File: src/rtl/spi_xfer_pkg.sv
// ============================================================================
// spi_xfer_pkg: shared FSM state type and default timing constant for spi_xfer_master
// Revision 1.0
// ============================================================================
`default_nettype none

package spi_xfer_pkg;

    typedef enum logic [2:0] {
        IDLE  = 3'd0,
        SETUP = 3'd1,
        SHIFT = 3'd2,
        HOLD  = 3'd3,
        FIN   = 3'd4,
        GAP   = 3'd5
    } state_e;

    // 50 MHz system clock / (2*5) gives a 5 MHz SCLK
    localparam int unsigned c_clk_div_50mhz = 5;

endpackage

`default_nettype wire

File: src/rtl/spi_sclk_gen.sv
// ============================================================================
// spi_sclk_gen: SCLK divider producing registered sclk and rise/fall strobes
// Revision 1.0
// ============================================================================
`default_nettype none

module spi_sclk_gen #(
    parameter int unsigned CLK_DIV = 5
) (
    input  logic clk,
    input  logic rst,
    input  logic en_i,
    input  logic shift_i,
    output logic sclk_o,
    output logic half_tick_o,
    output logic rise_tick_o,
    output logic fall_tick_o
);

    localparam int unsigned           c_cnt_w    = (CLK_DIV > 1) ? $clog2(CLK_DIV) : 1;
    localparam logic [c_cnt_w-1:0]    c_cnt_last = c_cnt_w'(CLK_DIV - 1);
    localparam logic [c_cnt_w-1:0]    c_cnt_one  = c_cnt_w'(1);

    logic [c_cnt_w-1:0] cnt_q, cnt_d;
    logic               sclk_q, sclk_d;

    // Strobes mark the last clk cycle of a half period; sclk flips on the following edge
    assign half_tick_o = en_i && (cnt_q == c_cnt_last);
    assign rise_tick_o = half_tick_o && shift_i && !sclk_q;
    assign fall_tick_o = half_tick_o && shift_i && sclk_q;
    assign sclk_o      = sclk_q;

    always_comb begin
        cnt_d  = cnt_q;
        sclk_d = sclk_q;
        if (!en_i) begin
            cnt_d  = '0;
            sclk_d = 1'b0;
        end else if (half_tick_o) begin
            cnt_d = '0;
            if (shift_i) begin
                sclk_d = !sclk_q;
            end
        end else begin
            cnt_d = cnt_q + c_cnt_one;
        end
    end

    always_ff @(posedge clk) begin
        if (rst) begin
            cnt_q  <= '0;
            sclk_q <= 1'b0;
        end else begin
            cnt_q  <= cnt_d;
            sclk_q <= sclk_d;
        end
    end

endmodule

`default_nettype wire

File: src/rtl/spi_xfer_master.sv
// ============================================================================
// spi_xfer_master: mode-0 MSB-first SPI master, command phase then read phase.
// Optional auto-repeat of the last transaction: define SPI_XFER_AUTO_POLL_EN.  Revision 1.0
// ============================================================================
`default_nettype none

module spi_xfer_master
    import spi_xfer_pkg::*;
#(
    parameter int unsigned CLK_DIV    = c_clk_div_50mhz,
    parameter int unsigned CMD_W      = 40,
    parameter int unsigned DATA_W     = 32,
    parameter int unsigned GAP_CYCLES = 16,
    parameter int unsigned LEN_W      = 6
) (
    input  logic              clk,
    input  logic              rst,
    input  logic              start_i,
    input  logic [CMD_W-1:0]  cmd_i,
    input  logic [LEN_W-1:0]  cmd_len_i,
    input  logic [LEN_W-1:0]  rd_len_i,
    output logic              busy_o,
    output logic              done_o,
    output logic [DATA_W-1:0] rd_data_o,
    output logic              sclk_o,
    output logic              mosi_o,
    input  logic              miso_i,
    output logic              ssb_o
);

    localparam int unsigned        c_cnt_max   = (CLK_DIV > GAP_CYCLES) ? CLK_DIV : GAP_CYCLES;
    localparam int unsigned        c_cnt_w     = $clog2(c_cnt_max + 1);
    localparam logic [c_cnt_w-1:0] c_hold_last = c_cnt_w'(CLK_DIV - 1);
    localparam logic [c_cnt_w-1:0] c_gap_last  = c_cnt_w'(GAP_CYCLES - 1);
    localparam logic [c_cnt_w-1:0] c_cnt_one   = c_cnt_w'(1);
    localparam logic [LEN_W:0]     c_bit_one   = (LEN_W+1)'(1);
    localparam logic [LEN_W-1:0]   c_cmd_max   = LEN_W'(CMD_W);
    localparam logic [LEN_W-1:0]   c_rd_max    = LEN_W'(DATA_W);

    state_e              state_q, state_d;
    logic                busy_q, busy_d;
    logic                done_q, done_d;
    logic                ssb_q, ssb_d;
    logic                mosi_q, mosi_d;
    logic [DATA_W-1:0]   rd_data_q, rd_data_d;
    logic [DATA_W-1:0]   rd_sr_q, rd_sr_d;
    logic [CMD_W-1:0]    cmd_q, cmd_d;
    logic [CMD_W-1:0]    cmd_sr_q, cmd_sr_d;
    logic [LEN_W-1:0]    cmd_len_q, cmd_len_d;
    logic [LEN_W-1:0]    rd_len_q, rd_len_d;
    logic [LEN_W:0]      bit_cnt_q, bit_cnt_d;
    logic [c_cnt_w-1:0]  cnt_q, cnt_d;

    logic                w_sclk_en;
    logic                w_shift;
    logic                w_half;
    logic                w_rise;
    logic                w_fall;
    logic [LEN_W-1:0]    w_cmd_len_sat;
    logic [LEN_W-1:0]    w_rd_len_sat;
    logic [LEN_W:0]      w_total;
    logic [LEN_W:0]      w_bit_next;
    logic                w_launch;
    logic [CMD_W-1:0]    w_l_cmd;
    logic [LEN_W-1:0]    w_l_cmd_len;
    logic [LEN_W-1:0]    w_l_rd_len;

    assign w_sclk_en     = (state_q == SETUP) || (state_q == SHIFT);
    assign w_shift       = (state_q == SHIFT);
    assign w_cmd_len_sat = (cmd_len_i > c_cmd_max) ? c_cmd_max : cmd_len_i;
    assign w_rd_len_sat  = (rd_len_i > c_rd_max) ? c_rd_max : rd_len_i;
    assign w_total       = {1'b0, cmd_len_q} + {1'b0, rd_len_q};
    assign w_bit_next    = bit_cnt_q + c_bit_one;

    spi_sclk_gen #(
        .CLK_DIV (CLK_DIV)
    ) u_sclk_gen (
        .clk         (clk),
        .rst         (rst),
        .en_i        (w_sclk_en),
        .shift_i     (w_shift),
        .sclk_o      (sclk_o),
        .half_tick_o (w_half),
        .rise_tick_o (w_rise),
        .fall_tick_o (w_fall)
    );

    // Chooses whether a transaction starts this cycle, and with which parameters
    always_comb begin
        w_launch    = 1'b0;
        w_l_cmd     = cmd_q;
        w_l_cmd_len = cmd_len_q;
        w_l_rd_len  = rd_len_q;
        if ((state_q == IDLE) && start_i) begin
            w_launch    = 1'b1;
            w_l_cmd     = cmd_i;
            w_l_cmd_len = w_cmd_len_sat;
            w_l_rd_len  = w_rd_len_sat;
        end
`ifdef SPI_XFER_AUTO_POLL_EN
        else if ((state_q == GAP) && (cnt_q == c_gap_last)) begin
            w_launch = 1'b1;
            if (start_i) begin
                w_l_cmd     = cmd_i;
                w_l_cmd_len = w_cmd_len_sat;
                w_l_rd_len  = w_rd_len_sat;
            end
        end
`endif
    end

    always_comb begin
        state_d   = state_q;
        busy_d    = busy_q;
        done_d    = 1'b0;
        ssb_d     = ssb_q;
        mosi_d    = mosi_q;
        rd_data_d = rd_data_q;
        rd_sr_d   = rd_sr_q;
        cmd_d     = cmd_q;
        cmd_sr_d  = cmd_sr_q;
        cmd_len_d = cmd_len_q;
        rd_len_d  = rd_len_q;
        bit_cnt_d = bit_cnt_q;
        cnt_d     = cnt_q;

        case (state_q)
            IDLE: begin
            end
            SETUP: begin
                if (w_half) begin
                    state_d = SHIFT;
                end
            end
            SHIFT: begin
                if (w_rise && (bit_cnt_q >= {1'b0, cmd_len_q})) begin
                    rd_sr_d = {rd_sr_q[DATA_W-2:0], miso_i};
                end
                if (w_fall) begin
                    bit_cnt_d = w_bit_next;
                    cmd_sr_d  = cmd_sr_q << 1;
                    mosi_d    = (w_bit_next < {1'b0, cmd_len_q}) ? cmd_sr_q[CMD_W-1] : 1'b0;
                    if (w_bit_next == w_total) begin
                        state_d = HOLD;
                        cnt_d   = '0;
                    end
                end
            end
            HOLD: begin
                if (cnt_q == c_hold_last) begin
                    state_d = FIN;
                    ssb_d   = 1'b1;
                end else begin
                    cnt_d = cnt_q + c_cnt_one;
                end
            end
            FIN: begin
                done_d    = 1'b1;
                rd_data_d = rd_sr_q;
                state_d   = GAP;
                cnt_d     = '0;
            end
            GAP: begin
                if (cnt_q == c_gap_last) begin
                    state_d = IDLE;
                    busy_d  = 1'b0;
                end else begin
                    cnt_d = cnt_q + c_cnt_one;
                end
            end
            default: begin
                state_d = IDLE;
            end
        endcase

        // cmd_sr holds the bits after the one already on mosi
        if (w_launch) begin
            busy_d    = 1'b1;
            cmd_d     = w_l_cmd;
            cmd_len_d = w_l_cmd_len;
            rd_len_d  = w_l_rd_len;
            cmd_sr_d  = w_l_cmd << 1;
            rd_sr_d   = '0;
            bit_cnt_d = '0;
            cnt_d     = '0;
            if ((w_l_cmd_len == '0) && (w_l_rd_len == '0)) begin
                state_d = FIN;
            end else begin
                state_d = SETUP;
                ssb_d   = 1'b0;
                mosi_d  = (w_l_cmd_len != '0) ? w_l_cmd[CMD_W-1] : 1'b0;
            end
        end
    end

    always_ff @(posedge clk) begin
        if (rst) begin
            state_q   <= IDLE;
            busy_q    <= 1'b0;
            done_q    <= 1'b0;
            ssb_q     <= 1'b1;
            mosi_q    <= 1'b0;
            rd_data_q <= '0;
            rd_sr_q   <= '0;
            cmd_q     <= '0;
            cmd_sr_q  <= '0;
            cmd_len_q <= '0;
            rd_len_q  <= '0;
            bit_cnt_q <= '0;
            cnt_q     <= '0;
        end else begin
            state_q   <= state_d;
            busy_q    <= busy_d;
            done_q    <= done_d;
            ssb_q     <= ssb_d;
            mosi_q    <= mosi_d;
            rd_data_q <= rd_data_d;
            rd_sr_q   <= rd_sr_d;
            cmd_q     <= cmd_d;
            cmd_sr_q  <= cmd_sr_d;
            cmd_len_q <= cmd_len_d;
            rd_len_q  <= rd_len_d;
            bit_cnt_q <= bit_cnt_d;
            cnt_q     <= cnt_d;
        end
    end

    assign busy_o    = busy_q;
    assign done_o    = done_q;
    assign rd_data_o = rd_data_q;
    assign mosi_o    = mosi_q;
    assign ssb_o     = ssb_q;

endmodule

`default_nettype wire
File: config.mk
export PLATFORM = ihp-sg13g2
export DESIGN_NAME = spi_xfer_master
export DESIGN_NICKNAME = d
export VERILOG_FILES = /design/src/rtl/spi_xfer_pkg.sv /design/src/rtl/spi_sclk_gen.sv /design/src/rtl/spi_xfer_master.sv
export SDC_FILE = /design/constraint.sdc
export NUM_CORES = 1
export LEC_CHECK = 0
export BUFFER_PORTS_ARGS = -buffer_cell sg13g2_buf_2
export CAP_MARGIN = 20
export CORE_MARGIN = 24
export CORE_UTILIZATION = 50
export CTS_BUF_LIST = sg13g2_buf_8
export DETAILED_ROUTE_END_ITERATION = 7
export PLACE_DENSITY = 0.86
export SLEW_MARGIN = 10
export SYNTH_ARGS = -nofsm -noshare
export SYNTH_HDL_FRONTEND = slang
export SYNTH_SLANG_ARGS = --single-unit
File: constraint.sdc
create_clock -name clk -period 1.6 [get_ports clk]
set_input_delay 0.24 -clock clk [delete_from_list [all_inputs] [get_ports clk]]
set_output_delay 0.24 -clock clk [all_outputs]
set_load 0.05 [all_outputs]
File: ihp-sg13g2_excerpts/config.mk
# Some lines of ihp-sg13g2/config.mk
# The design's config.mk overrides what is set with ?=.
export DONT_USE_CELLS += \
sg13g2_lgcp_1 \
sg13g2_sighold \
sg13g2_slgcp_1 \
sg13g2_dfrbp_2
export CORE_MARGIN ?= 17.5
export PLACE_DENSITY ?= 0.65
export MIN_ROUTING_LAYER    ?= Metal2
export MAX_ROUTING_LAYER    ?= Metal5
File: ihp-sg13g2_excerpts/tech.lef
# Some lines of ihp-sg13g2/lef/sg13g2_tech.lef
LAYER Metal1
  TYPE ROUTING ;
  DIRECTION HORIZONTAL ;
  PITCH 0.42 ;
  WIDTH 0.16 ;
END Metal1
LAYER Metal2
  TYPE ROUTING ;
  DIRECTION VERTICAL ;
  PITCH 0.48 ;
  WIDTH 0.20 ;
END Metal2
LAYER Metal3
  TYPE ROUTING ;
  DIRECTION HORIZONTAL ;
  PITCH 0.42 ;
  WIDTH 0.20 ;
END Metal3
LAYER Metal4
  TYPE ROUTING ;
  DIRECTION VERTICAL ;
  PITCH 0.48 ;
  WIDTH 0.20 ;
END Metal4
LAYER Metal5
  TYPE ROUTING ;
  DIRECTION HORIZONTAL ;
  PITCH 0.42 ;
  WIDTH 0.20 ;
END Metal5
# Some lines of ihp-sg13g2/lef/sg13g2_stdcell.lef
SITE CoreSite
  CLASS CORE ;
  SIZE 0.48 BY 3.78 ;
END CoreSite
File: ihp-sg13g2_excerpts/setRC.tcl
# Some lines of ihp-sg13g2/setRC.tcl
# Resistance in kohm and capacitance in pF, per um of wire. Final timing uses extracted values instead.
set_layer_rc -layer Metal2 -resistance 2.53519E-03 -capacitance 1.69121E-04
set_layer_rc -layer Metal3 -resistance 1.54329E-03 -capacitance 1.82832E-04
set_layer_rc -layer Metal4 -resistance 6.31424E-04 -capacitance 1.66454E-04
set_layer_rc -layer Metal5 -resistance 6.84051E-04 -capacitance 8.57431E-05
set_wire_rc -signal -resistance 2.07259E-03 -capacitance 1.73072E-04
set_wire_rc -clock -resistance 2.48603E-03 -capacitance 1.44812E-04
File: ihp-sg13g2_excerpts/cells.lib
/* Parts of the Liberty data used for synthesis and timing (excerpt, values as in the source). It
   holds, for a selection of cell families, the type with the most total area after synthesis of run
   1. Some cells of the worst setup path after layout of run 1 are included. Delay tables are given
   for some arcs of that path, cut to the rows and columns near its slews and loads. Where several
   tables fit an arc's edges, the slowest sets its delay; tables that set no delay on this path are
   left out. The other tables are samples, cut to their first index points. Other cells, attributes
   and tables are omitted. */
/* ihp-sg13g2/lib/sg13g2_stdcell_typ_1p20V_25C.lib */
library (sg13g2_stdcell_typ_1p20V_25C) {
  delay_model : table_lookup;
  capacitive_load_unit (1,pf);
  leakage_power_unit : "1pW";
  time_unit : "1ns";
  voltage_unit : "1V";
  nom_temperature : 25;
  nom_voltage : 1.2;
  operating_conditions (sg13g2_stdcell_typ_1p20V_25C) {
    process : 1;
    temperature : 25;
    voltage : 1.2;
  }
  lu_table_template (TIMING_DELAY_7x7ds1) {
    variable_1 : input_net_transition;
    variable_2 : total_output_net_capacitance;
  }
  power_lut_template (passive_POWER_7x1ds1) {
    variable_1 : input_transition_time;
  }
  cell (sg13g2_a21oi_1) {
    area : 9.072;
    cell_leakage_power : 114.477;
    pin (Y) {
      direction : "output";
      function : "!((A1*A2)+B1)";
    }
    pin (A1) {
      direction : "input";
      capacitance : 0.00301392;
    }
    pin (A2) {
      direction : "input";
      capacitance : 0.00304949;
    }
    pin (B1) {
      direction : "input";
      capacitance : 0.00287829;
    }
  }
  cell (sg13g2_a22oi_1) {
    area : 10.8486;
    pin (Y) {
      direction : "output";
      function : "!((A1*A2)+(B1*B2))";
      timing () {
        related_pin : "A2";
        timing_sense : negative_unate;
        timing_type : combinational;
        when : "(A1 * B1)";
        cell_fall (TIMING_DELAY_7x7ds1) {
          index_1 ("0.0186, 0.0966");
          index_2 ("0.001, 0.0234, 0.039");
          values ( \
            "0.0483823, 0.143352, 0.207556", \
            "0.0785711, 0.180684, 0.24529" \
          );
        }
      }
    }
    pin (A1) {
      direction : "input";
      capacitance : 0.00310361;
    }
    pin (A2) {
      direction : "input";
      capacitance : 0.00309569;
    }
    pin (B1) {
      direction : "input";
      capacitance : 0.00303787;
    }
    pin (B2) {
      direction : "input";
      capacitance : 0.00301539;
    }
  }
  cell (sg13g2_buf_2) {
    area : 9.072;
    pin (X) {
      direction : "output";
      function : "A";
      timing () {
        related_pin : "A";
        timing_sense : positive_unate;
        timing_type : combinational;
        cell_rise (TIMING_DELAY_7x7ds1) {
          index_1 ("0.0186, 0.0966, 0.174");
          index_2 ("0.001, 0.0468, 0.078");
          values ( \
            "0.0560683, 0.126202, 0.169967", \
            "0.0935084, 0.164723, 0.20844", \
            "0.117733, 0.190429, 0.234213" \
          );
        }
      }
    }
    pin (A) {
      direction : "input";
      capacitance : 0.00261926;
    }
  }
  cell (sg13g2_dfrbpq_1) {
    area : 48.9888;
    cell_leakage_power : 510.516;
    pin (Q) {
      direction : "output";
      function : "IQ";
    }
    pin (CLK) {
      direction : "input";
      capacitance : 0.00276968;
      internal_power () {
        rise_power (passive_POWER_7x1ds1) {
          index_1 ("0.0186, 0.0966");
          values ( \
            "0.0110468, 0.0106605" \
          );
        }
      }
    }
    pin (D) {
      direction : "input";
      capacitance : 0.00141962;
    }
    pin (RESET_B) {
      direction : "input";
      capacitance : 0.00508666;
    }
    ff (IQ,IQN) {
      clear : "RESET_B'";
      clocked_on : "CLK";
      next_state : "D";
    }
  }
  cell (sg13g2_nand2_1) {
    area : 7.2576;
    cell_leakage_power : 81.2456;
    pin (Y) {
      direction : "output";
      function : "!(A*B)";
    }
    pin (A) {
      direction : "input";
      capacitance : 0.00288593;
    }
    pin (B) {
      direction : "input";
      capacitance : 0.00297812;
    }
  }
  cell (sg13g2_nand2_2) {
    area : 10.8864;
    pin (Y) {
      direction : "output";
      function : "!(A*B)";
      timing () {
        related_pin : "A";
        timing_sense : negative_unate;
        timing_type : combinational;
        cell_fall (TIMING_DELAY_7x7ds1) {
          index_1 ("0.0186, 0.0966, 0.174");
          index_2 ("0.001, 0.0468, 0.078");
          values ( \
            "0.027759, 0.128487, 0.194985", \
            "0.0486642, 0.169885, 0.237191", \
            "0.0604594, 0.205843, 0.277278" \
          );
        }
      }
    }
    pin (A) {
      direction : "input";
      capacitance : 0.00559162;
    }
    pin (B) {
      direction : "input";
      capacitance : 0.00571313;
    }
  }
  cell (sg13g2_o21ai_1) {
    area : 9.072;
    pin (Y) {
      direction : "output";
      function : "!((A1+A2)*B1)";
      timing () {
        related_pin : "A1";
        timing_sense : negative_unate;
        timing_type : combinational;
        cell_rise (TIMING_DELAY_7x7ds1) {
          index_1 ("0.0186, 0.0966");
          index_2 ("0.001, 0.0234");
          values ( \
            "0.0668415, 0.223627", \
            "0.0953483, 0.256032" \
          );
        }
      }
    }
    pin (A1) {
      direction : "input";
      capacitance : 0.00337155;
    }
    pin (A2) {
      direction : "input";
      capacitance : 0.0033406;
    }
    pin (B1) {
      direction : "input";
      capacitance : 0.00320963;
    }
  }
  cell (sg13g2_or4_1) {
    area : 14.5152;
    pin (X) {
      direction : "output";
      function : "(A+B+C+D)";
      timing () {
        related_pin : "B";
        timing_sense : positive_unate;
        timing_type : combinational;
        cell_fall (TIMING_DELAY_7x7ds1) {
          index_1 ("0.0186, 0.0966");
          index_2 ("0.001, 0.0234");
          values ( \
            "0.181325, 0.268258", \
            "0.207851, 0.294941" \
          );
        }
      }
    }
    pin (A) {
      direction : "input";
      capacitance : 0.00258785;
    }
    pin (B) {
      direction : "input";
      capacitance : 0.00249715;
    }
    pin (C) {
      direction : "input";
      capacitance : 0.00246439;
    }
    pin (D) {
      direction : "input";
      capacitance : 0.00238229;
    }
  }
}
After elaboration in Yosys (flattened, before gate mapping)

Cells that the tools add are included.

Memory bits (writable): 0
Bits in read-only memories: 0
Memories: 0
Latch bits: 0
Input port bits: 56
Output and inout port bits: 37
Register bits after elaboration: 178

Shift-type cells: 0
Order comparisons: 4
Multiply operators: 0
Divide/modulo/power cells: 0
Eq/ne operators: 19
Bitwise logic cells: 1
Add/subtract/negate cells: 4
Multiplexer cells: 36
Reduce and logical (&&, ||, !) cells: 28

Operator list:

| kind                                                 | count |
|---|---|
| two-way mux 40 bit                                   | 4 |
| two-way mux 6 bit                                    | 4 |
| two-way mux 3 bit                                    | 7 |
| two-way mux 5 bit                                    | 4 |
| one-hot mux 5 bit (4 select lines)                   | 1 |
| one-hot mux 3 bit (6 select lines)                   | 1 |
| two-way mux 1 bit                                    | 15 |
| > comparator 6 bit (second input constant)           | 2 |
| zero test 6 bit                                      | 2 |
| != test 3 bit (second input constant)                | 4 |
| != test 2 bit (second input constant)                | 5 |
| AND reduction 2 bit                                  | 5 |
| equality test 3 bit (second input constant)          | 3 |
| nonzero test 2 bit                                   | 4 |
| adder 6 x 6 -> 7 bit                                 | 1 |
| adder 7 x 1 -> 7 bit (second input constant)         | 1 |
| equality test 7 bit                                  | 1 |
| greater-or-equal comparator 7 x 6 -> 1 bit           | 1 |
| logical AND 1 bit                                    | 7 |
| < comparator 7 x 6 -> 1 bit                          | 1 |
| equality test 3 x 2 -> 1 bit (second input constant) | 2 |
| AND reduction 6 bit                                  | 1 |
| nonzero test 6 bit                                   | 1 |
| adder 5 x 1 -> 5 bit (second input constant)         | 1 |
| other kinds (13)                                     | 14 |

Longest topological paths before layout

Gate-level depths: netlist of run 1.

Depth in word-level cells: 9
Gate-level depth with buffers: 12
Depth with buffers taken out: 9

Modules after synthesis

From an unflattened synthesis of run 1, not the netlist that was laid out.

Cells, all modules: 853
Area total of the unflattened synthesis: 13105.0 um2

By module, submodules not included:

| module          | instances | area an instance (um2) | cells an instance |
|---|---|---|---|
| spi_xfer_master | 1         | 12698.6                | 827 |
| spi_sclk_gen    | 1         | 406.4                  | 26 |

Least setup slack after synthesis of run 1

Ideal clock, no wire load.

Path kind: register to register
Start: register cmd_len_q[0]
End: register cnt_q[4]
Path buffers: 1
Period minus slack after synthesis: 1.596 ns
Arrival: 1.475 ns
Stages on the path, launching flop included: 11
Library setup time: 0.122 ns
Path slack: 0.004 ns
Path through: dfrbpq_1 -> buf_16 -> a22oi_1 -> o21ai_1 -> a221oi_1 -> or3_1 -> a221oi_1 -> or4_1 -> nand4_1 -> a22oi_1 -> o21ai_1

Word-level cells in the longest chain between the ends: 4

Ends and longest elaborated chain:

| item                                 | RTL line               | source |
|---|---|---|
| from (decl)                          | spi_xfer_master.sv:49  | `logic [LEN_W-1:0] cmd_len_q, cmd_len_d;` |
| from (signal assigned)               | spi_xfer_master.sv:221 | `cmd_len_q <= cmd_len_d;` |
| adder 6 x 6 -> 7 bit                 | spi_xfer_master.sv:72  | `assign w_total = {1'b0, cmd_len_q} + {1'b0, rd_len_q};` |
| equality test 7 bit                  | spi_xfer_master.sv:143 | `if (w_bit_next == w_total) begin` |
| != test 2 bit (no source line)       | --                     |  |
| AND reduction 5 bit (no source line) | --                     |  |
| to (signal assigned)                 | spi_xfer_master.sv:224 | `cnt_q <= cnt_d;` |
| to (decl)                            | spi_xfer_master.sv:52  | `logic [c_cnt_w-1:0] cnt_q, cnt_d;` |

Every way passes these cells.
A chain may end at the register's enable or synchronous reset.

Worst setup path in the final report of run 1

Start: register cmd_len_q[0]
End: register cnt_q[1]

Same word-level chain as after synthesis.

The excerpt's cells in the synthesized netlist of run 1

Cells by type:

| cell type        | count | area (um2) |
|---|---|---|
| dfrbpq_1         | 138   | 6760.5 |
| nand2_1          | 134   | 972.5 |
| a21oi_1          | 103   | 934.4 |
| o21ai_1          | 25    | 226.8 |
| a22oi_1          | 11    | 119.3 |
| buf_2            | 7     | 63.5 |
| or4_1            | 1     | 14.5 |
| other types (24) | 438   | 4227.6 |
| total            | 857   | 13319.1 |

Slew, load and delay along the final worst setup path of run 1

Loads are pin plus wire capacitance. Wire resistance can move a delay away from a plain table lookup.

Path kind: register to register
Clock arrival at the launching flip-flop: 0.2974 ns

Arc by arc:

| cell type | pins     | edges        | wire delay to the input (ns) | slew at the input (ns) | load capacitance (pF) | cell delay (ns) | arrival at the output (ns) |
|---|---|---|---|---|---|---|---|
| dfrbpq_1  | CLK to Q | rise to rise | 0.0000                       | 0.0237                 | 0.0093                | 0.1830          | 0.4805 |
| a22oi_1   | A2 to Y  | rise to fall | 0.0000                       | 0.0475                 | 0.0081                | 0.0905          | 0.5710 |
| o21ai_1   | A1 to Y  | fall to rise | 0.0000                       | 0.0719                 | 0.0126                | 0.1691          | 0.7401 |
| a221oi_1  | B2 to Y  | rise to fall | 0.0002                       | 0.1558                 | 0.0038                | 0.1097          | 0.8500 |
| buf_2     | A to X   | fall to fall | 0.0000                       | 0.0913                 | 0.0224                | 0.1239          | 0.9740 |
| nor2_2    | A to Y   | fall to rise | 0.0004                       | 0.0475                 | 0.0185                | 0.1023          | 1.0766 |
| buf_2     | A to X   | rise to rise | 0.0002                       | 0.1063                 | 0.0102                | 0.1109          | 1.1878 |
| nor2_1    | A to Y   | rise to fall | 0.0001                       | 0.0352                 | 0.0037                | 0.0375          | 1.2254 |
| or4_1     | B to X   | fall to fall | 0.0000                       | 0.0256                 | 0.0093                | 0.2160          | 1.4414 |
| nand4_1   | B to Y   | fall to rise | 0.0001                       | 0.0606                 | 0.0057                | 0.0617          | 1.5032 |
| buf_4     | A to X   | rise to rise | 0.0001                       | 0.0688                 | 0.0216                | 0.1146          | 1.6179 |
| nand2_2   | A to Y   | rise to fall | 0.0002                       | 0.0392                 | 0.0101                | 0.0544          | 1.6725 |
| a221oi_1  | B1 to Y  | fall to rise | 0.0001                       | 0.0484                 | 0.0026                | 0.1196          | 1.7923 |

Arrival: 1.7923 ns
Data required time: 1.7596 ns
Path slack: -0.0326 ns

==> results.cfg, run 1 <==
[setup_path]
critPathMaxStageDelay_ns = 0.22
reg2reg_depth = 12
worstReg2RegEnd = cnt_q[1]
worstPathArrival_ns = 1.79
worst_setup_path_start_kind = register
crit_path_top_delay_cell = or4_1
path_max_fanout = 4
path_cells = a22oi_1, o21ai_1, a221oi_1, buf_2, nor2_2, buf_2, nor2_1, or4_1, nand4_1, buf_4, nand2_2, a221oi_1
worstSetupPathType = register to register
required_ns = 1.76
end_kind = register
r2r_slack_ns = -0.03
regToRegStartpoint = cmd_len_q[0]

[sta]
period_needed_ns = 1.633
fmax_mhz = 612.5
drv_fanout = 1
fin_skew_ns = 0.008602
tightest_slew_ns = 0.2281
fin_ws_ns = -0.03265
setup_viol = 5
tns_ns = -0.09597
hold_viol_final = 0
slew_headroom_pct = 90.90
rsz0062_at_grt = true
maxSlewViolCount = 0
min_period_over_period_pct = 102.0

[die]
pin_count = 93
tap_cells = 0
die_x_um = 211.2
die_y_um = 211.2
design.die.area_sq_mm = 0.04461
core_area_sq_mm = 0.02591
start_util_pct = 51.41
placementRows = 42

[route]
drt-metal2-wl_um = 14790
routed_wl_um = 27170
dr_wl_metal3_um = 11200
drt_first_pass_iters = 5
dr_wl_metal4_um = 1181
drc = 0
viasPerCell = 5.674
drt_iter0_drc = 522
ant_nets = 0
vias = 6905
wl_per_cell_um = 22.33

[outcome]
outcome = finished with violations
violations = fanout limit, setup timing

[pwr]
power_w = 0.008739
sw_frac_of_total_pct = 16.93
p_clk_share_pct = 39.0
pwr-share-comb_pct = 5.6
p_per_area_mw_per_mm2 = 513.9
p_int_w = 0.007259
seq_power_share_pct = 55.5
p_sw_w = 0.001480
ir_worst_vdd_mv = 5.930
p_leak_nw = 655.3

[global_route]
grt_pass1_wl_um = 43790
antenna_found_initial = 0
track_usage_pct = 8.180
grt_max_degree = 17
grt_overflow = 0
grt_pass1_vias = 6979

[synth]
synth_compound_area_share_pct = 15.08
synthCells = 857
syn_area_per_cell_sq_um = 15.54
yosysSeqAreaShare_pct = 50.76
ys_ff_latch = 138
synth_xor_xnor_area_share_pct = 2.289
synth_comb_area_leader = simple AND/OR/NAND/NOR gates
synth_warnings = 1
synthSimpleGateAreaFrac_pct = 26.11
synth_area_sq_mm = 0.01332
ys_types = 31
synth.area.mux_share_pct = 0.4087

[cells_and_area]
stdcell_count = 1217
drive_gt1_share_pct = 15.20
final_cell_mix = 138 x tiehi, 135 x dfrbpq_1, 132 x nand2_1
final_common_cell = tiehi
diodes = 0
nNetsFinal = 1265
area_delta_synth_final_pct = 27.68

[worst_hold_path]
hold_path.class = input port to register
holdCritStartpoint = miso_i
hold_end = rd_sr_q[0]
whs_path_depth = 3

[clock_tree]
path_clk_slew_ns = 0.03
cts_buffers = 49
clock-root-buffer = buf_8
cts.sinks = 138
htreeDepth = 5
cts_tree = done
clock_latency_ns = 0.30
cts.path.max_buffers = 3
cts.hold.buffers_added = 0

[job]
max_cap_violations = 0

[placed_design]
place_inst = 1153
port_buffers = 92
place_congestion = 0.5156
pre_cts_slack_ns = -0.05615
dpl.hpwl_um = 20860
==> registers in the layout, summed over array words and instances (netlist names) <==
name / cells
cnt_q: 5
rd_data_o: 32
ssb_o: 1
done_o: 1
busy_o: 1
u_sclk_gen.cnt_q: 3
rd_sr_q: 32
state_q: 3
bit_cnt_q: 7
u_sclk_gen.sclk_o: 1
rd_len_q: 6
cmd_len_q: 6
cmd_sr_q: 39
mosi_o: 1
==> cells by family after synthesis <==
| kind of cell | count (synthesis) |
|---|---|
| DFF | 138 |
| AOI/OAI and AO/OA | 190 |
| buffers and inverters | 87 |
| muxes | 3 |
| and+or+nand+nor | 417 |
| xor gates and xnor gates | 21 |
| other | 1 |
==> repair_timing <==
item                                    in CTS  in global routing
setup buffers                                2                  5
resized for setup                            7                 26
pin swaps                                    1                 13
endpoints found under the setup margin      27                 37
==> Yosys cell counts (all sizes together) <==
cell type	number	area share (%)
a21o	7	0.67
a21oi	103	7.0
a221oi	44	4.8
a22oi	11	0.90
and2	47	3.2
and3	4	0.38
and4	2	0.22
buf	75	4.8
dfrbpq	138	51
inv	12	0.49
mux2	3	0.41
nand2	134	7.3
nand2b	42	2.9
nand3	15	1.0
nand3b	8	0.76
nand4	5	0.41
nor2	86	4.7
nor2b	8	0.54
nor3	52	3.5
nor4	4	0.33
o21ai	25	1.7
or2	5	0.34
or3	4	0.38
or4	1	0.11
tiehi	1	0.054
xnor2	16	1.7
xor2	5	0.54
==> power by group through the flow <==
stage	sequential [W]	combinational, W	clock, W
after floorplan	0.00487	0.000326	0
after global placement	0.00488	0.000452	0
after detailed placement	0.00488	0.000465	0
after CTS	0.00485	0.000473	0.00342
after global routing	0.00485	0.000546	0.00359
final	0.00485	0.000487	0.00341
==> stage by stage <==
| step | util (%) | area [sq um] | hold WS, ns |
|---|---|---|---|
| floorplan | - | 14310 | 0.2721 |
| global placement | 60.24 | 15610 | 0.2874 |
| detailed placement | 60.27 | 15610 | 0.2916 |
| CTS | 65.08 | 16860 | 0.09244 |
| global route | 65.64 | 17010 | 0.09204 |
| finish | 65.64 | 17010 | 0.1153 |
==> critical path: cells and delay by family (launching register included) <==
family | cells | cell delay [ns]
flip-flops | 1 | 0.18
AND/OR/NAND/NOR | 5 | 0.47
AO/OA/AOI/OAI | 4 | 0.49
buffers and inverters | 3 | 0.34
==> how the worst max path moves through the flow <==
| stage | slack (ns) | endpoint | cells after the start | startpoint |
|---|---|---|---|---|
| after detailed placement | -0.06 | rd_sr_q[20] | 13 | cmd_len_q[0] |
| after CTS | -0.004 | cnt_q[4] | 11 | cmd_len_q[1] |
| final | -0.03 | cnt_q[1] | 12 | cmd_len_q[0] |
| after floorplan | 0.004 | cnt_q[4] | 10 | cmd_len_q[0] |
| after global placement | 0.008 | cnt_q[4] | 10 | bit_cnt_q[1] |
| after global routing | -0.13 | cnt_q[1] | 12 | cmd_len_q[0] |
==> final cells by class <==
class | instances | area (sq um)
fillers | 1282 | 8903
repair buffers | 239 | 2058
flip-flops and latches | 138 | 6766
clock buffers | 49 | 1156
clock inverters | 10 | 54.43
inverters | 12 | 65.32
tie cells | 138 | 1002
multi-input cells | 631 | 5906
==> per-layer routing <==
metal | vias up | global-route usage (%) | share of wire [%]
Metal3 | 213 | 12.23 | 41
Metal5 | - | 0 | 0
Metal1 | 3632 | - | -
Metal2 | 3060 | 21.16 | 54
Metal4 | 0 | 0.3329 | 4.3
Note: power is estimated with default switching activity, not from simulation.
==> run 2, diff against run 1 <==
--- a/config.mk
+++ b/config.mk
@@ -5,13 +5,14 @@
 export SDC_FILE = /design/constraint.sdc
 export NUM_CORES = 1
 export LEC_CHECK = 0
+export ABC_AREA = 1
 export BUFFER_PORTS_ARGS = -buffer_cell sg13g2_buf_2
 export CAP_MARGIN = 20
-export CORE_MARGIN = 24
+export CORE_MARGIN = 25
 export CORE_UTILIZATION = 50
 export CTS_BUF_LIST = sg13g2_buf_8
 export DETAILED_ROUTE_END_ITERATION = 7
-export PLACE_DENSITY = 0.86
+export PLACE_DENSITY = 0.87
 export SLEW_MARGIN = 10
 export SYNTH_ARGS = -nofsm -noshare
 export SYNTH_HDL_FRONTEND = slang
==> run 2 against run 1 <==
The flow finishes with violations (fanout limit). Hold slack worse by 0.014 ns. Clock power is essentially flat. Largest cell class unchanged. Synthesized area is 8.3% lower. Via count shrank 10%. Sequential power is 18% higher. Critical endpoint is now cnt_q[4]. Synthesized cell count decreased by 11%.
==> results.cfg, run 2 <==
[sta]
tightest_slew_ns = 0.2333
maxSlewViolCount = 0
setup_viol = 0
fin_skew_ns = 0.007100
hold_viol_final = 0
slew_headroom_pct = 90.69
fmax_mhz = 632.2
drv_fanout = 1
period_needed_ns = 1.582
min_period_over_period_pct = 98.87
fin_ws_ns = 0.01812
rsz0062_at_grt = true

[die]
tap_cells = 0
placementRows = 40
die_y_um = 206.3
start_util_pct = 51.93
design.die.area_sq_mm = 0.04255
pin_count = 93
core_area_sq_mm = 0.02351
die_x_um = 206.3

[synth]
syn_area_per_cell_sq_um = 15.96
netlist.area_leader.share_pct = 55.37
ys_ff_latch = 138
synthSimpleGateAreaFrac_pct = 16.33
synth.area.mux_share_pct = 0
yosysSeqAreaShare_pct = 55.37
synth_area_sq_mm = 0.01221
yosys-top-cells-area = dfrbpq_1 55%, a21oi_1 8.7%, o21ai_1 6.3%
synthCells = 765
synth_compound_area_share_pct = 19.54
synth_comb_area_leader = compound AO/OA/AOI/OAI gates
ys_top_cells_by_count = 138 x dfrbpq_1, 117 x a21oi_1, 85 x o21ai_1, 84 x nand2_1, 65 x inv_1
yosysTopAreaCell = dfrbpq_1
ys.flop_type = dfrbpq_1
synth_most_common_cell = dfrbpq_1
ys_types = 28
synth_warnings = 1
synth_xor_xnor_area_share_pct = 2.021

[global_route]
grt_overflow = 0
grt_pass1_vias = 6084
grt_max_degree = 17
antenna_found_initial = 0
grt_pass1_wl_um = 38510
track_usage_pct = 7.718

[clock_tree]
cts.sinks = 138
cts_buffers = 49
cts_tree = done
cts.path.max_buffers = 3
clock-root-buffer = buf_8
htreeDepth = 5
path_clk_slew_ns = 0.03
clock_latency_ns = 0.30

[route]
wl_per_cell_um = 22.58
routed_wl_um = 24970
dr_wl_metal3_um = 10190
drt_iter0_drc = 434
drt-metal2-wl_um = 13770
drt_first_pass_iters = 4
ant_nets = 0
vias = 6217
viasPerCell = 5.621
drc = 0
dr_wl_metal4_um = 1008

[cells_and_area]
nNetsFinal = 1154
top_register = cmd_sr_q
stdcell_count = 1106
drive_gt1_share_pct = 19.17
nFillCells = 1122
final_cell_mix = 138 x tiehi, 131 x dfrbpq_1, 115 x a21oi_1
largest_register_ffs = 39
area_delta_synth_final_pct = 29.61
final_common_cell = tiehi
diodes = 0
postLayoutCellArea_sq_mm = 0.01583

[outcome]
violations = fanout limit
outcome = finished with violations

[setup_path]
worstPathArrival_ns = 1.76
path_delay_family = simple AND/OR/NAND/NOR gates
worstSetupPathType = register to register
worst_setup_path_start_kind = register
path_max_fanout = 7
cp_common_cell = nand2_2
path_cells = nand2_2, o21ai_1, nand2_1, nand2_2, nand2_2, nand2_2, nand2_2, buf_2, nand3_1, nand3_1, nand2_1, nand3_1, nand2_2, nand2_2, nand2_1, nor2b_1
crit_path_top_delay_cell = dfrbpq_2
required_ns = 1.78
path_buf_inv = 1
critPathMaxStageDelay_ns = 0.21
end_kind = register

[pwr]
seq_power_share_pct = 47.3
power_w = 0.01206
pwr-share-comb_pct = 24.7
p_clk_share_pct = 28.0
sw_frac_of_total_pct = 26.92
p_per_area_mw_per_mm2 = 762.3
p_sw_w = 0.003248
p_int_w = 0.008816
ir_worst_vdd_mv = 9.675
p_leak_nw = 577.5

[placed_design]
postPlaceCellArea_sq_mm = 0.01432
dpl.hpwl_um = 18390
place_congestion = 0.5197
place_inst = 1026
pre_cts_slack_ns = 0.02282
port_buffers = 92

[job]
max_cap_violations = 0

[worst_hold_path]
hold_path.class = input port to register
==> run 2: changes by cell type in the layout (fill, tap and decap cells not counted), moves of 40 or more <==
cell / previous run / this run
a221oi_1: 44 / 0
a22oi_1: 11 / 51
and2_1: 47 / 4
inv_1: 22 / 73
nand2_1: 132 / 76
nor2_1: 84 / 35
nor3_1: 49 / 7
o21ai_1: 25 / 85
==> run 2: stage by stage <==
step	hold slack (ns)	setup TNS, ns	utilization (%)
finish	0.1014	0	67.31
floorplan	0.2440	0	-
global route	0.08004	-0.6407	67.31
detailed placement	0.2773	0	60.89
global placement	0.2605	0	60.89
CTS	0.08737	0	66.03
==> run 2: layout make-up <==
| type | instances | area (sq um) | area share, % |
|---|---|---|---|
| Inverter | 70 | 401.0 | 2.534 |
| Sequential cell | 138 | 6773 | 42.79 |
| Clock buffer | 49 | 1156 | 7.303 |
| Tie cell | 138 | 1002 | 6.328 |
| Timing Repair Buffer | 197 | 1747 | 11.04 |
| Multi-Input combinational cell | 504 | 4694 | 29.66 |
| Clock inverter | 10 | 54.43 | 0.3439 |
==> run 2: worst paths after layout <==
check                                         start             endpoint  slack, ns  depth (start not counted)
worst max register to register         cmd_len_q[0]             cnt_q[4]       0.02                         16
worst min-delay path                            rst         cmd_sr_q[19]       0.10                          2
worst max-delay path                   cmd_len_q[0]             cnt_q[4]       0.02                         16
worst min register to register  u_sclk_gen.cnt_q[0]  u_sclk_gen.cnt_q[0]       0.29                          1
==> run 2: cells by family after synthesis <==
kind of cell | Yosys count
flops | 138
simple gates | 234
xor+xnor | 17
compound gates | 253
other cells | 1
buf+inv | 122
==> run 2: timing repair <==
item                                    4_1_cts  5_1_grt
resized for setup                             0       37
endpoints found under the setup margin        0       45
setup buffers                                 0       21
hold buffers                                  0        0
endpoints found under the hold margin         0        0
==> run 2: routing by layer <==
metal / share of wire, % / global-route usage (%) / up-vias
Metal1: - / - / 3245
Metal2: 55 / 20.26 / 2808
Metal3: 41 / 11.46 / 162
Metal4: 4.0 / 0.1249 / 2
Metal5: 0.020 / 0 / -
==> run 2: power groups by stage <==
stage | Combinational (W) | Clock [W] | Sequential [W]
final | 0.00298 | 0.00338 | 0.00570
after global routing | 0.00329 | 0.00357 | 0.00574
after CTS | 0.00282 | 0.00339 | 0.00569
after detailed placement | 0.00279 | 0 | 0.00573
after global placement | 0.00272 | 0 | 0.00571
after floorplan | 0.00167 | 0 | 0.00606
==> run 3, diff against run 2 <==
--- a/config.mk
+++ b/config.mk
@@ -8,7 +8,6 @@
 export ABC_AREA = 1
 export BUFFER_PORTS_ARGS = -buffer_cell sg13g2_buf_2
 export CAP_MARGIN = 20
-export CORE_MARGIN = 25
 export CORE_UTILIZATION = 50
 export CTS_BUF_LIST = sg13g2_buf_8
 export DETAILED_ROUTE_END_ITERATION = 7
==> run 3 against run 2 <==
The run still ends with fanout limit unresolved. Register-to-register slack better by 0.03 ns. Die area shrank 14%. Wire length is 5.9% lower. Power rose by 0.43%. Non-clock buffer count up 6. Largest cell class unchanged.
==> results.cfg, run 3 (synthesized netlist as in run 2, its figures left out) <==
[sta]
slew_headroom_pct = 88.90
fmax_mhz = 645.6
drv_fanout = 1
fin_skew_ns = 0.01717
tns_ns = 0
fin_ws_ns = 0.05105
period_needed_ns = 1.549
min_period_over_period_pct = 96.81
maxSlewViolCount = 0
setup_viol = 0
hold_viol_final = 0
tightest_slew_ns = 0.2783
rsz0062_at_grt = true

[die]
tap_cells = 0
die_x_um = 191.3
core_area_sq_mm = 0.02359
placementRows = 40
die_y_um = 191.3
start_util_pct = 51.77
pin_count = 93
design.die.area_sq_mm = 0.03659

[global_route]
antenna_found_initial = 0
grt_max_degree = 17
track_usage_pct = 8.583
grt_overflow = 0
grt_pass1_vias = 6034
grt_pass1_wl_um = 36940

[setup_path]
end_kind = register
path_max_fanout = 5
worstPathArrival_ns = 1.72
worst_setup_path_start_kind = register
required_ns = 1.77
worstSetupPathType = register to register

[clock_tree]
htreeDepth = 5
clock_latency_ns = 0.31
cts_buffers = 49
path_clk_slew_ns = 0.02
cts.sinks = 138
clock-root-buffer = buf_8
cts_tree = done
cts.path.max_buffers = 3
cts.hold.buffers_added = 0

[cells_and_area]
final_util_pct = 67.36
final_common_cell = tiehi
top_register = cmd_sr_q
area_delta_synth_final_pct = 30.12
drive_gt1_share_pct = 18.97
final_cell_mix = 138 x tiehi, 130 x dfrbpq_1, 117 x a21oi_1
largest_register_ffs = 39
nNetsFinal = 1160
diodes = 0

[route]
drc = 0
ant_nets = 0
viasPerCell = 5.467
wl_per_cell_um = 21.13
routed_wl_um = 23490
drt_first_pass_iters = 5
drt_iter0_drc = 400
vias = 6079

[pwr]
ir_worst_vdd_mv = 18.65
p_leak_nw = 584.4
p_per_area_mw_per_mm2 = 762.6

[placed_design]
dpl.hpwl_um = 17250
port_buffers = 92
pre_cts_slack_ns = -0.02767
place_congestion = 0.4823

[worst_hold_path]
hold_path.class = input port to register

[outcome]
violations = fanout limit
outcome = finished with violations

[job]
max_cap_violations = 0
==> run 3: changes by cell type in the layout (fill, tap and decap cells not counted), moves of 2 or more <==
cell,change
a21oi_2,-2
buf_2,+4
buf_4,-4
buf_8,+4
nand2_1,+2
a21oi_1,+2
buf_1,+2
nand2_2,-2
==> run 3: where the power goes <==
| part | internal, W | switching [W] |
|---|---|---|
| Combinational | 0.00116 | 0.00188 |
| Sequential | 0.00547 | 0.000223 |
| Clock | 0.00225 | 0.00112 |
| Total | 0.00889 | 0.00323 |
==> run 3: through the flow <==
step	total power [W]	hold WS (ns)	cells	instance area [sq um]
after floorplan	0.007727	0.2440	902	13210
after global placement	0.008531	0.2601	1031	14440
after detailed placement	0.008596	0.2623	1031	14440
after CTS	0.01203	0.1161	1093	15670
after global routing	0.01265	0.1103	1112	15890
final	0.01212	0.1446	1112	15890
==> run 3: timing repair <==
item                       CTS  global route
setup buffers                3            19
gates resized for setup      1            23
pin swaps                    1            19
setup endpoints to repair    2            37
==> run 3: area by class of cell <==
class / count / area, sq um
sequential: 138 / 6775
clock inverter: 10 / 54.43
timing repair buffer: 203 / 1834
clock buffer: 49 / 1156
fill: 1119 / 7699
multi-input combinational: 504 / 4668
inverter: 70 / 399.2
tie: 138 / 1002
==> run 3: worst max-delay path, cell delays in order (launching register included) <==
cell and delay, ns:
dfrbpq_2 0.19, nand2_2 0.06, o21ai_1 0.14, nand2_1 0.09, nand2_2 0.05, nand2_2 0.05
nand2_2 0.05, nand2_2 0.06, nand2_2 0.05, nand2_2 0.07, buf_1 0.08, nand3_1 0.04
nand2_1 0.06, nand3_1 0.05, nand2_2 0.11, buf_1 0.11, nand3_1 0.04, nand2_1 0.06
nor2b_1 0.07
==> run 3: worst paths after layout <==
path                                           from                   to  slack [ns]  depth (start not counted)
worst max-delay path                    rd_len_q[0]           state_q[0]        0.05                         18
worst min-delay path                       cmd_i[0]          cmd_sr_q[1]        0.14                          3
worst max register to register          rd_len_q[0]           state_q[0]        0.05                         18
worst min register to register  u_sclk_gen.cnt_q[0]  u_sclk_gen.cnt_q[0]        0.26                          1
==> run 3: per-layer routing <==
layer	GRT usage, %	vias to the layer above	wire length (um)
Metal1	-	3269	-
Metal3	12.21	196	9064
Metal4	0.3281	2	1068
Metal5	0	-	24
Metal2	22.99	2612	13330
